File: src/rtl/datapath_ctrl_pkg.sv
// rtl/datapath_ctrl_pkg.sv - shared constants and types for the datapath controller
//
// Contents:
//   OPC_*            RV32I major opcodes handled by the controller
//   F7_BASE/F7_ALT   funct7 values that select the base / alternate operation
//   alu_op_e         3-bit ALU operation code driven on ALUOp
//   state_e          controller FSM states
//   funct3_alu_op    funct3 to ALU operation for the register/immediate ALU group

package datapath_ctrl_pkg;

  localparam logic [6:0] OPC_OP     = 7'b0110011;
  localparam logic [6:0] OPC_OPIMM  = 7'b0010011;
  localparam logic [6:0] OPC_LOAD   = 7'b0000011;
  localparam logic [6:0] OPC_STORE  = 7'b0100011;
  localparam logic [6:0] OPC_BRANCH = 7'b1100011;

  localparam logic [6:0] F7_BASE = 7'b0000000;
  localparam logic [6:0] F7_ALT  = 7'b0100000;

  typedef enum logic [2:0] {
    ALU_ADD = 3'b000,
    ALU_SUB = 3'b001,
    ALU_AND = 3'b010,
    ALU_OR  = 3'b011,
    ALU_XOR = 3'b100,
    ALU_SLT = 3'b101,
    ALU_SLL = 3'b110,
    ALU_SRL = 3'b111
  } alu_op_e;

  typedef enum logic [2:0] {
    ST_IDLE   = 3'd0,
    ST_DECODE = 3'd1,
    ST_EXEC   = 3'd2,
    ST_MEM    = 3'd3,
    ST_WB     = 3'd4
  } state_e;

  // funct3 = 011 (SLTU/SLTIU) has no ALU code; callers treat it as illegal,
  // so the ADD returned for it is never used.
  function automatic alu_op_e funct3_alu_op(input logic [2:0] funct3);
    alu_op_e op;
    case (funct3)
      3'b000:  op = ALU_ADD;
      3'b001:  op = ALU_SLL;
      3'b010:  op = ALU_SLT;
      3'b100:  op = ALU_XOR;
      3'b101:  op = ALU_SRL;
      3'b110:  op = ALU_OR;
      3'b111:  op = ALU_AND;
      default: op = ALU_ADD;
    endcase
    return op;
  endfunction

endpackage

File: src/rtl/alu_op_decode.sv
// rtl/alu_op_decode.sv - combinational opcode/funct to ALU operation and legality decode
//
// Ports:
//   opcode  in   7  instruction[6:0]
//   funct3  in   3  instruction[14:12]
//   funct7  in   7  instruction[31:25]
//   alu_op  out  3  ALU operation (ADD when illegal)
//   legal   out  1  instruction is supported by the controller

module alu_op_decode
  import datapath_ctrl_pkg::*;
(
  input  logic [6:0] opcode,
  input  logic [2:0] funct3,
  input  logic [6:0] funct7,
  output alu_op_e    alu_op,
  output logic       legal
);

  logic is_shift;
  assign is_shift = (funct3 == 3'b001) || (funct3 == 3'b101);

  always_comb begin
    alu_op = ALU_ADD;
    legal  = 1'b0;
    case (opcode)
      OPC_OP: begin
        // The alternate funct7 only exists as SUB here; SRA is not supported.
        if (funct7 == F7_BASE && funct3 != 3'b011) begin
          legal  = 1'b1;
          alu_op = funct3_alu_op(funct3);
        end else if (funct7 == F7_ALT && funct3 == 3'b000) begin
          legal  = 1'b1;
          alu_op = ALU_SUB;
        end
      end
      OPC_OPIMM: begin
        // Upper immediate bits are only constrained for shifts (SRAI rejected).
        if (funct3 != 3'b011 && (!is_shift || funct7 == F7_BASE)) begin
          legal  = 1'b1;
          alu_op = funct3_alu_op(funct3);
        end
      end
      OPC_LOAD, OPC_STORE: begin
        legal  = 1'b1;
        alu_op = ALU_ADD;
      end
      OPC_BRANCH: begin
        // BEQ (000) and BNE (001) only.
        if (funct3[2:1] == 2'b00) begin
          legal  = 1'b1;
          alu_op = ALU_SUB;
        end
      end
      default: begin
        legal  = 1'b0;
        alu_op = ALU_ADD;
      end
    endcase
  end

endmodule

File: src/rtl/datapath_ctrl.sv
// rtl/datapath_ctrl.sv - multicycle control FSM sequencing the datapath for RV32I subset
//
// Ports:
//   clk             in   1     system clock
//   reset           in   1     asynchronous active-low reset
//   instr_valid     in   1     instruction offered
//   instr_ready     out  1     controller idle, can accept an instruction
//   instr_in        in   XLEN  offered instruction
//   ZeroFlag        in   1     ALU zero flag from the datapath
//   instruction     out  XLEN  latched instruction for the immediate path
//   reg1_addr       out  5     rs1
//   reg2_addr       out  5     rs2
//   write_reg_addr  out  5     rd
//   ctrl0           out  1     register-file write enable
//   ctrl1           out  1     ALU-result path enable
//   ctrl2           out  1     ALU operand B from immediate
//   ctrl3           out  1     memory read / memory-to-register select
//   ctrl4           out  1     memory write enable
//   ALUOp           out  3     ALU operation code
//   done            out  1     pulse on the last cycle of an instruction
//   illegal         out  1     pulse in DECODE for an unsupported instruction
//   branch_taken    out  1     branch outcome, valid with done for BRANCH

module datapath_ctrl
  import datapath_ctrl_pkg::*;
#(
  parameter int MEM_CYCLES = 1,
  parameter int XLEN       = 32
) (
  input  logic            clk,
  input  logic            reset,
  input  logic            instr_valid,
  output logic            instr_ready,
  input  logic [XLEN-1:0] instr_in,
  input  logic            ZeroFlag,
  output logic [XLEN-1:0] instruction,
  output logic [4:0]      reg1_addr,
  output logic [4:0]      reg2_addr,
  output logic [4:0]      write_reg_addr,
  output logic            ctrl0,
  output logic            ctrl1,
  output logic            ctrl2,
  output logic            ctrl3,
  output logic            ctrl4,
  output logic [2:0]      ALUOp,
  output logic            done,
  output logic            illegal,
  output logic            branch_taken
);

  localparam logic [3:0] MEM_LAST = 4'(MEM_CYCLES - 1);

  state_e     state;
  state_e     state_d;
  logic [3:0] mem_cnt;

  logic [6:0] opcode;
  logic [2:0] funct3;
  logic [6:0] funct7;
  alu_op_e    dec_alu_op;
  logic       dec_legal;

  logic is_op, is_opimm, is_load, is_store, is_branch;
  logic mem_last;

  assign opcode = instruction[6:0];
  assign funct3 = instruction[14:12];
  assign funct7 = instruction[31:25];

  assign is_op     = (opcode == OPC_OP);
  assign is_opimm  = (opcode == OPC_OPIMM);
  assign is_load   = (opcode == OPC_LOAD);
  assign is_store  = (opcode == OPC_STORE);
  assign is_branch = (opcode == OPC_BRANCH);

  assign mem_last = (mem_cnt == 4'd0);

  alu_op_decode u_alu_op_decode (
    .opcode (opcode),
    .funct3 (funct3),
    .funct7 (funct7),
    .alu_op (dec_alu_op),
    .legal  (dec_legal)
  );

  // Field outputs follow the latched word, so they are valid from DECODE on
  // and stay put until the next handshake; reset clears the word to 0, which
  // decodes as illegal and therefore yields ALUOp = ADD.
  assign reg1_addr      = instruction[19:15];
  assign reg2_addr      = instruction[24:20];
  assign write_reg_addr = instruction[11:7];
  assign ALUOp          = dec_alu_op;

  assign instr_ready = (state == ST_IDLE);
  assign illegal     = (state == ST_DECODE) && !dec_legal;

  // EXEC is only entered for legal instructions, so a BRANCH there is BEQ/BNE
  // and funct3[0] alone separates them.
  assign branch_taken = (state == ST_EXEC) && is_branch && (funct3[0] ? !ZeroFlag : ZeroFlag);

  assign done = (state == ST_WB)
             || ((state == ST_EXEC) && is_branch)
             || ((state == ST_MEM) && is_store && mem_last);

  always_comb begin
    state_d = state;
    case (state)
      ST_IDLE: begin
        if (instr_valid) state_d = ST_DECODE;
      end
      ST_DECODE: begin
        state_d = dec_legal ? ST_EXEC : ST_IDLE;
      end
      ST_EXEC: begin
        if (is_op || is_opimm)       state_d = ST_WB;
        else if (is_load || is_store) state_d = ST_MEM;
        else                          state_d = ST_IDLE;
      end
      ST_MEM: begin
        if (mem_last) state_d = is_load ? ST_WB : ST_IDLE;
      end
      ST_WB: begin
        state_d = ST_IDLE;
      end
      default: begin
        state_d = ST_IDLE;
      end
    endcase
  end

  // Strobes are registered from the next state so they switch exactly on the
  // clock edge that enters the state they belong to.
  always_ff @(posedge clk or negedge reset) begin
    if (!reset) begin
      state       <= ST_IDLE;
      instruction <= '0;
      mem_cnt     <= 4'd0;
      ctrl0       <= 1'b0;
      ctrl1       <= 1'b0;
      ctrl2       <= 1'b0;
      ctrl3       <= 1'b0;
      ctrl4       <= 1'b0;
    end else begin
      state <= state_d;

      if (state == ST_IDLE && instr_valid) begin
        instruction <= instr_in;
      end

      if (state == ST_EXEC) begin
        mem_cnt <= MEM_LAST;
      end else if (state == ST_MEM && !mem_last) begin
        mem_cnt <= mem_cnt - 4'd1;
      end

      ctrl0 <= (state_d == ST_WB) && (instruction[11:7] != 5'd0);
      ctrl1 <= (state_d == ST_EXEC) && (is_op || is_opimm || is_store);
      ctrl2 <= ((state_d == ST_EXEC) && (is_opimm || is_load || is_store))
            || (state_d == ST_MEM);
      ctrl3 <= ((state_d == ST_MEM) || (state_d == ST_WB)) && is_load;
      ctrl4 <= (state_d == ST_MEM) && is_store;
    end
  end

endmodule
File: config.mk
export PLATFORM = asap7
export DESIGN_NAME = datapath_ctrl
export DESIGN_NICKNAME = d
export VERILOG_FILES = /design/src/rtl/datapath_ctrl_pkg.sv /design/src/rtl/alu_op_decode.sv /design/src/rtl/datapath_ctrl.sv
export SDC_FILE = /design/constraint.sdc
export NUM_CORES = 1
export LEC_CHECK = 0
export ABC_AREA = 1
export BUFFER_PORTS_ARGS = -buffer_cell BUFx2_ASAP7_75t_R
export CAP_MARGIN = 10
export CORE_MARGIN = 1.2
export CORE_UTILIZATION = 40
export CORNER = BC
export DETAILED_ROUTE_END_ITERATION = 8
export PLACE_DENSITY = 0.67
export SYNTH_ARGS = -nofsm -noshare
export SYNTH_HDL_FRONTEND = slang
export SYNTH_SLANG_ARGS = --single-unit
File: constraint.sdc
# times in ps, capacitances in fF
create_clock -name clk -period 285 [get_ports clk]
set_input_delay 57 -clock clk [delete_from_list [all_inputs] [get_ports clk]]
set_output_delay 57 -clock clk [all_outputs]
set_load 10 [all_outputs]
==> results of run 1 <==
## metal layers
metal | up-vias | wire (µm) | GRT usage [%]
M1 | 1037 | - | -
M2 | 1385 | 275 | 14.4
M3 | 150 | 325 | 12.3
M4 | 58 | 73 | 2.69
M5 | 0 | 71 | 3.53
M6 | 0 | 0 | 0
M7 | - | 0 | 0
## path summary, 6_finish.rpt
path	slack, ps	to	from	cells past startpoint
worst max register to register	76	instruction[9]$_DFFE_PN0P_	state[2]$_DFF_PN0_	4
worst min-delay path	35	instruction[10]$_DFFE_PN0P_	instr_in[10]	3
worst min register to register	50	instruction[16]$_DFFE_PN0P_	instruction[16]$_DFFE_PN0P_	2
max in group asynchronous	213	instruction[1]$_DFFE_PN0P_	reset	1
worst max-delay path	8	illegal	instruction[14]$_DFFE_PN0P_	9
min in group asynchronous	38	ctrl1$_DFF_PN0_	reset	1
## logic make-up (layout without fill, tap and decap cells)
| kind of cell | count (synthesis) | after routing |
|---|---|---|
| and+or+nand+nor | 87 | 87 |
| buffers and inverters | 77 | 164 |
| xor gates and xnor gates | 3 | 3 |
| DFF | 44 | 44 |
| AOI/OAI and AO/OA | 53 | 53 |
| other | 1 | 44 |
## flip-flops by register name (all words and copies together), names as in the netlist
register     flops
ctrl0            1
ctrl3            1
ctrl1            1
ctrl4            1
ctrl2            1
instruction     32
state            3
mem_cnt          4
## area by class of cell
| type | instances | area [µm²] |
|---|---|---|
| sequential | 44 | 16.7 |
| tap | 66 | 1.92 |
| fill | 501 | 36.8 |
| multi-input combinational | 143 | 13.7 |
| tie | 44 | 1.92 |
| clock buffer | 8 | 1.01 |
| inverter | 52 | 2.39 |
| timing repair buffer | 104 | 7.81 |
## what timing repair did
item / 4_1_cts / 5_1_grt
endpoints found under the setup margin: 2 / 3
cloned: 0 / 0
gates resized for setup: 0 / 4
pin swaps: 1 / 2
setup buffers: 4 / 2
hold endpoints to repair: 0 / 0
## power groups by stage
| stage | clock [mW] | sequential, mW | combinational (mW) |
|---|---|---|---|
| after floorplan | 0 | 0.229 | 0.262 |
| after global placement | 0 | 0.230 | 0.320 |
| after detailed placement | 0 | 0.231 | 0.321 |
| after CTS | 0.165 | 0.222 | 0.330 |
| after global routing | 0.171 | 0.224 | 0.342 |
| final | 0.164 | 0.222 | 0.331 |
## cells in the final DEF, fill, tap and decap left out, types with 2 or more instances in the layout
| master | synthesis | final |
|---|---|---|
| AND2x2 | 7 | 7 |
| AND3x1 | 39 | 39 |
| AND3x2 | 2 | 2 |
| AO21x1 | 38 | 38 |
| AOI21x1 | 5 | 5 |
| BUFx12 | 0 | 2 |
| BUFx2 | 25 | 97 |
| BUFx3 | 0 | 11 |
| DFFASRHQNx1 | 44 | 44 |
| INVx1 | 47 | 47 |
| INVx2 | 3 | 3 |
| NAND2x1 | 11 | 10 |
| NAND2x2 | 3 | 4 |
| NOR2x1 | 19 | 19 |
| NOR3x1 | 2 | 2 |
| OAI21x1 | 5 | 5 |
| TIEHIx1 | 1 | 44 |
| XOR2x2 | 2 | 2 |
## worst register-to-register path, stage delays in order, from the launching register on
cell and delay, ps:
DFFASRHQNx1 57, AND3x1 38, NAND2x1 50, BUFx6f 30, AO21x1 21
## metrics by stage
| step | util (%) | total power [mW] | setup slack (ps) | setup TNS [ps] |
|---|---|---|---|---|
| 4_1_cts | 54.9 | 0.717 | 2.50 | 0 |
| 3_5_place_dp | 53.3 | 0.552 | 34.3 | 0 |
| 2_1_floorplan | - | 0.490 | 37.4 | 0 |
| 6_report | 55.3 | 0.717 | 7.50 | 0 |
| 3_3_place_gp | 53.3 | 0.550 | 37.7 | 0 |
| 5_1_grt | 55.3 | 0.737 | -1.03 | -2.06 |
==> out/results.txt, run 1 <==
DP HPWL = 584 µm
Largest family of logic cells by synthesized area = simple AND/OR/NAND/NOR gates
Synth Instances = 265
Comb power frac = 46.2%
Area post-placement = 43.8 µm²
RePlAce Congestion = 0.545
Cell chain of the critical path = NAND2x2 -> NOR2x1 -> NAND2x1 -> NOR2x1 -> OAI21x1 -> NAND2x2 -> NOR2x1 -> AND2x2 -> BUFx3
Data required time of the critical path = 228 ps
Final Max Tran Viols = 0
Internal power = 0.389 mW
I/O Buffers = 94
Drt pass-1 iters = 4
Xor/xnor share of the synthesized area = 1.39%
WL/cell = 1.62 µm
Buf/Inv on CP = 1
Top cell type's share of synthesized area = 48.2%
Sw Share = 45.7%
Skew-Pair Late Insertion Delay = 41 ps
#FFs+latches synth = 44
1st-iter DRT viols = 48
Post-synthesis compound-gate area fraction = 14.8%
Post-CTS Hold Buffers = 0
Number of global-route vias before repair = 2587
Final Critical Period = 277 ps
Crit end category = output port
Grt ovf = 0
Yosys warns = 1
Layout net count = 430
Syn avg cell area = 0.131 µm²
Core Area = 82.3 µm²
Slew HR = 54.3%
Pwr/cell area = 15800 mW/mm²
Hold Crit Class = in -> reg
Area growth, synth to finish = 31.4%
Worst Clk Skew = 5.00 ps
Leak pwr = 21.6 nW
CP Max Fanout = 5
Peak supply drop = 0.00365 V
Critical Path AT = 221 ps
Critical path's slowest cell = DFFASRHQNx1
IO Pins = 95
Largest net degree at the start of global routing = 45
Largest delay share family, worst path = simple AND/OR/NAND/NOR gates
Tightest hold margin = 34.7 ps
Diode count = 0
Site Rows = 33
TritonCTS buffer count = 5
Final instance area = 45.5 µm²
Die Wd = 11.7 µm
Non-filler cells, final = 461
Slew @ Worst Pin = 146 ps
Via/cell ratio = 5.70
GRT Total Usage = 6.65%
Placed insts = 447
Post-route ant nets = 0
Mapped cell area = 34.6 µm²
Final Cycle Share = 97.4%
Post-synthesis async set-or-reset flop share = 100%
Status = finished clean
Crit-path max cell delay = 61 ps
DR vias = 2630
CTS tree = built
F_max = 3.60 GHz
Clk pwr share = 22.9%
Share of layout cells above drive strength 1 = 34.7%
Final setup violating endpoints = 0
DRT Wirelength = 746 µm
Adder-cell share of the synthesized area = 0%
Synth top cells by count = 47 x INVx1, 44 x DFFASRHQNx1, 39 x AND3x1, 38 x AO21x1, 25 x BUFx2
Top cell type by total area after synthesis = DFFASRHQNx1
Initial core utilization = 42.0%
CTS max path bufs = 2
First-pass GRT wire length = 1180 µm
Critical Path Source Type = flip-flop
Sw power = 0.328 mW
Clk Tree Root Cell = BUFx2
Part of the power in registers = 31.0%
RSZ-0062 raised after global routing = yes
Clock sinks = 44
Max Cap Violations = 0
Hold Vio Cnt, Final = 0
Count leader, synth = INVx1
Crit path kind = reg -> out
Seq/Total Area, Yosys = 48.2%
DRC = 0
CTS HTree Levels = 2
Top post-synthesis cells by area = DFFASRHQNx1 48%, AND3x1 9.9%, AO21x1 9.6%
Netlist cell types = 28
Post-synthesis simple-gate area fraction = 23.3%
Full die area = 137 µm²
Chip height = 11.7 µm
Reg clk slew, reported paths = 32 ps
Primary FF master, synth = DFFASRHQNx1
Crit-path most repeated cell = NOR2x1
Power figures use the tool's default switching activity.
==> run 2: changes to the inputs <==
--- a/config.mk
+++ b/config.mk
@@ -12,7 +12,9 @@
 export CORE_UTILIZATION = 40
 export CORNER = BC
 export DETAILED_ROUTE_END_ITERATION = 8
-export PLACE_DENSITY = 0.67
+export PLACE_DENSITY = 0.66
 export SYNTH_ARGS = -nofsm -noshare
 export SYNTH_HDL_FRONTEND = slang
+export SYNTH_HIERARCHICAL = 1
+export SYNTH_MINIMUM_KEEP_SIZE = 0
 export SYNTH_SLANG_ARGS = --single-unit
==> out/results.txt, run 2 <==
Status = finished with violations
Failing checks = setup timing
Reg clk slew, reported paths = 31 ps
CP Max Fanout = 3
Netlist cell types = 30
Worst Clk Skew = 4.76 ps
Final Cycle Share = 100%
CTS HTree Levels = 2
Leak pwr = 25.1 nW
Max Cap Violations = 0
Clock sinks = 44
1st-iter DRT viols = 99
Hold Crit Class = in -> reg
F_max = 3.50 GHz
R2R cell count = 3
Skew-Pair Late Insertion Delay = 42 ps
Site Rows = 36
Seq/Total Area, Yosys = 42.8%
Synth top cells by count = 44 x DFFASRHQNx1, 44 x INVx1, 36 x AND3x1, 29 x AO21x2, 23 x NAND2x1
Final Max Tran Viols = 0
Area growth, synth to finish = 29.8%
Crit end category = output port
DP HPWL = 625 µm
Diode count = 0
Commonest non-fill, non-tap cell in the layout = BUFx2
Final Critical Period = 285 ps
CTS tree = built
Crit path kind = reg -> out
Core Util, Final = 53.0%
Post-synthesis async set-or-reset flop share = 100%
First-pass GRT wire length = 1340 µm
Worst Setup SP = instruction[2]$_DFFE_PN0P_
Mapped cell area = 39.0 µm²
Most frequent cells in the layout = 96 x BUFx2, 44 x DFFASRHQNx1, 44 x TIEHIx1
Via/cell ratio = 5.79
Top post-synthesis cells by area = DFFASRHQNx1 43%, AND3x1 8.1%, AO21x2 7.6%
Reg2reg end = instruction[3]$_DFFE_PN0P_
Hold Vio Cnt, Final = 0
IO Pins = 95
#FFs+latches synth = 44
Post-route ant nets = 0
Final worst slack = -0.458 ps
CTS max path bufs = 2
Pwr/cell area = 14900 mW/mm²
Initial core utilization = 40.8%
Clk Tree Root Cell = BUFx2
Number of flip-flops in the largest register = 32
Synth Instances = 288
Slew @ Worst Pin = 149 ps
Non-filler cells, final = 502
Top flop regs = instruction: 32 flops, mem_cnt: 4 flops, state: 3 flops
Largest net degree at the start of global routing = 45
Grt ovf = 0
Top cell type by total area after synthesis = DFFASRHQNx1
Full die area = 151 µm²
TritonCTS buffer count = 5
CP Capture Point = illegal
Drt pass-1 iters = 3
I/O Buffers = 94
Number of global-route vias before repair = 2932
Primary FF master, synth = DFFASRHQNx1
DRT Wirelength = 832 µm
Placed insts = 474
Core Area = 95.5 µm²
Top cell type's share of synthesized area = 42.8%
R2R Path Start = state[2]$_DFF_PN0_
WL/cell = 1.66 µm
RSZ-0062 raised after global routing = yes
Peak supply drop = 0.00384 V
Biggest register = instruction
Critical Path AT = 228 ps
RePlAce Congestion = 0.544
Post-CTS Hold Buffers = 0
DRC = 0
Slew HR = 53.4%
Die Wd = 12.3 µm
Layout net count = 465
Data required time of the critical path = 228 ps
WL M4 = 92 µm
DR vias = 2907
Flop2flop setup slack = 69 ps
Setup TNS = -0.458 ps
Routed wl M3 = 399 µm
Critical Path Source Type = flip-flop
Chip height = 12.3 µm
Final setup violating endpoints = 1
M2 wire length = 291 µm
Yosys warns = 33
GRT Total Usage = 6.85%
Share of layout cells above drive strength 1 = 48.1%
Syn avg cell area = 0.135 µm²
## run 2: changes by cell type in the layout (fill, tap and decap cells not counted), sizes merged, moves of 3 or more
| cell | change |
|---|---|
| NAND2 | +16 |
| BUF | +13 |
| NAND3 | +5 |
| AND2 | -4 |
| AND3 | -4 |
| AO21 | -3 |
| AOI21 | +3 |
| NOR3 | +3 |
## run 2: cell type report
class / count / area, µm²
Clock buffer: 7 / 0.714
Clock inverter: 1 / 0.0729
Fill cell: 561 / 44.9
Inverter: 53 / 2.64
Multi-Input combinational cell: 163 / 17.4
Sequential cell: 44 / 16.7
Tap cell: 72 / 2.10
Tie cell: 44 / 1.92
Timing Repair Buffer: 118 / 9.11
## run 2: logic make-up after synthesis
family / count (synthesis) / share of synthesized area [%]
AOI/OAI and AO/OA: 52 / 14.0
xor gates and xnor gates: 2 / 0.822
buffers and inverters: 80 / 12.7
DFF: 44 / 42.8
other: 1 / 0.112
and+or+nand+nor: 109 / 29.7
## run 2: worst min-delay path by stage
stage / from / to / slack (ps) / cells after the start
finish: instr_in[18] / instruction[18]$_DFFE_PN0P_ / 34 / 3
global route: instr_in[18] / instruction[18]$_DFFE_PN0P_ / 30 / 3
CTS: instr_in[16] / instruction[16]$_DFFE_PN0P_ / 33 / 3
detailed placement: mem_cnt[3]$_DFFE_PN0P_ / mem_cnt[3]$_DFFE_PN0P_ / 40 / 1
global placement: mem_cnt[3]$_DFFE_PN0P_ / mem_cnt[3]$_DFFE_PN0P_ / 39 / 1
floorplan: mem_cnt[3]$_DFFE_PN0P_ / mem_cnt[3]$_DFFE_PN0P_ / 37 / 1
## run 2: per-layer routing
| layer | vias up | global-route usage [%] | share of wire, % |
|---|---|---|---|
| M1 | 1129 | - | - |
| M6 | 0 | 0 | 0 |
| M4 | 53 | 3.73 | 11 |
| M2 | 1564 | 13.8 | 35 |
| M7 | - | 0 | 0 |
| M5 | 0 | 2.62 | 5.8 |
| M3 | 161 | 13.5 | 48 |
## run 2: worst max-delay path, stage by stage, from the launching register on
cell and delay (ps):
DFFASRHQNx1 50, INVx2 11, INVx2 7, NAND2x2 13, NOR2x2 11, NAND3x2 14
INVx2 7, AOI21x1 14, NAND3x1 11, INVx1 7, AND4x1 24, BUFx6f 18
## run 2: repair_timing
action,in CTS,in global routing
pin swaps,2,0
gates resized for setup,13,2
endpoints found under the setup margin,1,3
setup buffers,20,0
## run 2: power by group
group | switching, mW | internal, mW | total, mW
Clock | 0.0773 | 0.0574 | 0.135
Sequential | 0.0152 | 0.205 | 0.220
Combinational | 0.271 | 0.130 | 0.401
## run 2: stage by stage
stage                     area (µm²)  power (mW)  setup slack, ps  hold WS, ps
after global routing            50.7       0.779            -12.7         30.2
after CTS                       50.6       0.759            -2.07         33.3
final                           50.7       0.756           -0.458         33.7
after detailed placement        47.8       0.598             26.4         39.7
after floorplan                 41.0       0.540            0.191         37.3
after global placement          47.8       0.597             29.9         39.0
==> run 3: changes to the inputs <==
==> constraint.sdc (replaced) <==
# times in ps, capacitances in fF
create_clock -name clk -period 285 [get_ports clk]
set_input_delay 57 -clock clk [delete_from_list [all_inputs] [get_ports clk]]
set_output_delay 57 -clock clk [all_outputs]
set_load 5 [all_outputs]
==> out/results.txt, run 3 (synthesized netlist as in run 2, its figures left out) <==
DRC = 0
Status = finished clean
Final setup violating endpoints = 0
CTS max path bufs = 2
Number of global-route vias before repair = 2821
CTS tree = built
Crit path kind = reg -> out
Post-route ant nets = 0
Max Cap Violations = 0
Most frequent cells in the layout = 98 x BUFx2, 44 x DFFASRHQNx1, 44 x TIEHIx1
Final Power = 0.667 mW
RSZ-0062 raised after global routing = yes
Slew @ Worst Pin = 159 ps
Hold Crit Class = in -> reg
Area growth, synth to finish = 28.8%
DR vias = 2837
Leak pwr = 24.7 nW
I/O Buffers = 94
Critical Path AT = 227 ps
1st-iter DRT viols = 105
Tightest hold margin = 36.2 ps
Data required time of the critical path = 228 ps
Pwr/cell area = 13300 mW/mm²
Critical path's slowest cell = DFFASRHQNx1
Commonest non-fill, non-tap cell in the layout = BUFx2
IO Pins = 95
Number of flip-flops in the largest register = 32
Biggest register = instruction
WL M4 = 93 µm
Clock sinks = 44
Final Max Tran Viols = 0
Largest net degree at the start of global routing = 45
WL/cell = 1.64 µm
Final worst slack = 0.860 ps
Top flop regs = instruction: 32 flops, mem_cnt: 4 flops, state: 3 flops
Initial core utilization = 40.8%
F_max = 3.52 GHz
Slew HR = 50.4%
Diode count = 0
Peak supply drop = 0.00289 V
CP Max Fanout = 3
TritonCTS buffer count = 5
Final instance area = 50.2 µm²
Hold Vio Cnt, Final = 0
Crit-path max cell delay = 50 ps
RePlAce Congestion = 0.564
Routed wl M3 = 380 µm
Full die area = 151 µm²
M2 wire length = 304 µm
Worst Clk Skew = 3.28 ps
Die Wd = 12.3 µm
Layout net count = 463
Critical Path Source Type = flip-flop
Top sig layer = M5
Skew-Pair Late Insertion Delay = 39 ps
Cell chain of the critical path = INVx2 -> INVx2 -> NAND2x2 -> NOR2x2 -> NAND3x2 -> NOR2x2 -> NOR2x2 -> NAND3x1 -> INVx1 -> AND4x1 -> BUFx3
Via/cell ratio = 5.69
Site Rows = 36
Clk Tree Root Cell = BUFx2
Share of layout cells above drive strength 1 = 47.5%
GRT Total Usage = 6.77%
Setup TNS = 0 ps
Area post-placement = 47.8 µm²
CTS HTree Levels = 2
Pre-CTS WS = 31.2 ps
DRT Wirelength = 818 µm
Final Critical Period = 284 ps
DP HPWL = 619 µm
Crit-path most repeated cell = NOR2x2
Drt pass-1 iters = 2
Grt ovf = 0
First-pass GRT wire length = 1330 µm
Final Cycle Share = 99.7%
Crit end category = output port
Chip height = 12.3 µm
Post-CTS Hold Buffers = 0
Core Area = 95.5 µm²
Reg clk slew, reported paths = 28 ps
==> run 3: path summary, 6_finish.rpt <==
| path | startpoint | endpoint | slack, ps | cells past startpoint |
|---|---|---|---|---|
| worst max-delay path | instruction[3]$_DFFE_PN0P_ | illegal | 0.9 | 11 |
| min in group asynchronous | reset | ctrl3$_DFF_PN0_ | 37 | 1 |
| max in group asynchronous | reset | instruction[26]$_DFFE_PN0P_ | 208 | 1 |
| worst min register to register | mem_cnt[3]$_DFFE_PN0P_ | mem_cnt[3]$_DFFE_PN0P_ | 40 | 1 |
| worst min-delay path | instr_in[17] | instruction[17]$_DFFE_PN0P_ | 36 | 3 |
| worst max register to register | state[2]$_DFF_PN0_ | instruction[2]$_DFFE_PN0P_ | 65 | 3 |
==> run 3: worst max-delay path: cells and delay by family, from the launching register on <==
kind	cells	cell delay (ps)
and+or+nand+nor	7	92
DFF	1	50
buffers and inverters	4	43
==> run 3: final cells by class <==
cell class | instances | area, µm²
Sequential cell | 44 | 16.7
Clock buffer | 7 | 0.714
Multi-Input combinational cell | 163 | 17.4
Inverter | 53 | 2.62
Tap cell | 72 | 2.10
Tie cell | 44 | 1.92
Fill cell | 556 | 45.3
Timing Repair Buffer | 116 | 8.79
==> run 3: routing by layer <==
layer  global-route usage (%)  vias up
M7                          0        -
M5                       2.19        0
M1                          -     1124
M6                          0        0
M3                       13.3      161
M2                       14.4     1505
M4                       3.44       47
==> run 3: power breakdown <==
part | switching [mW] | internal, mW
Clock | 0.0718 | 0.0554
Combinational | 0.195 | 0.125
Sequential | 0.0147 | 0.205
==> run 3: repair_timing <==
action,in CTS,in global routing
setup buffers,15,2
resized for setup,13,1
endpoints found under the setup margin,1,1
pin swaps,0,4
==> run 3: per-stage QoR <==
step / util, % / instances
6_report: 52.6 / 499
5_1_grt: 52.6 / 499
4_1_cts: 52.4 / 497
3_5_place_dp: 50.0 / 475
3_3_place_gp: 50.0 / 475
2_1_floorplan: - / 331
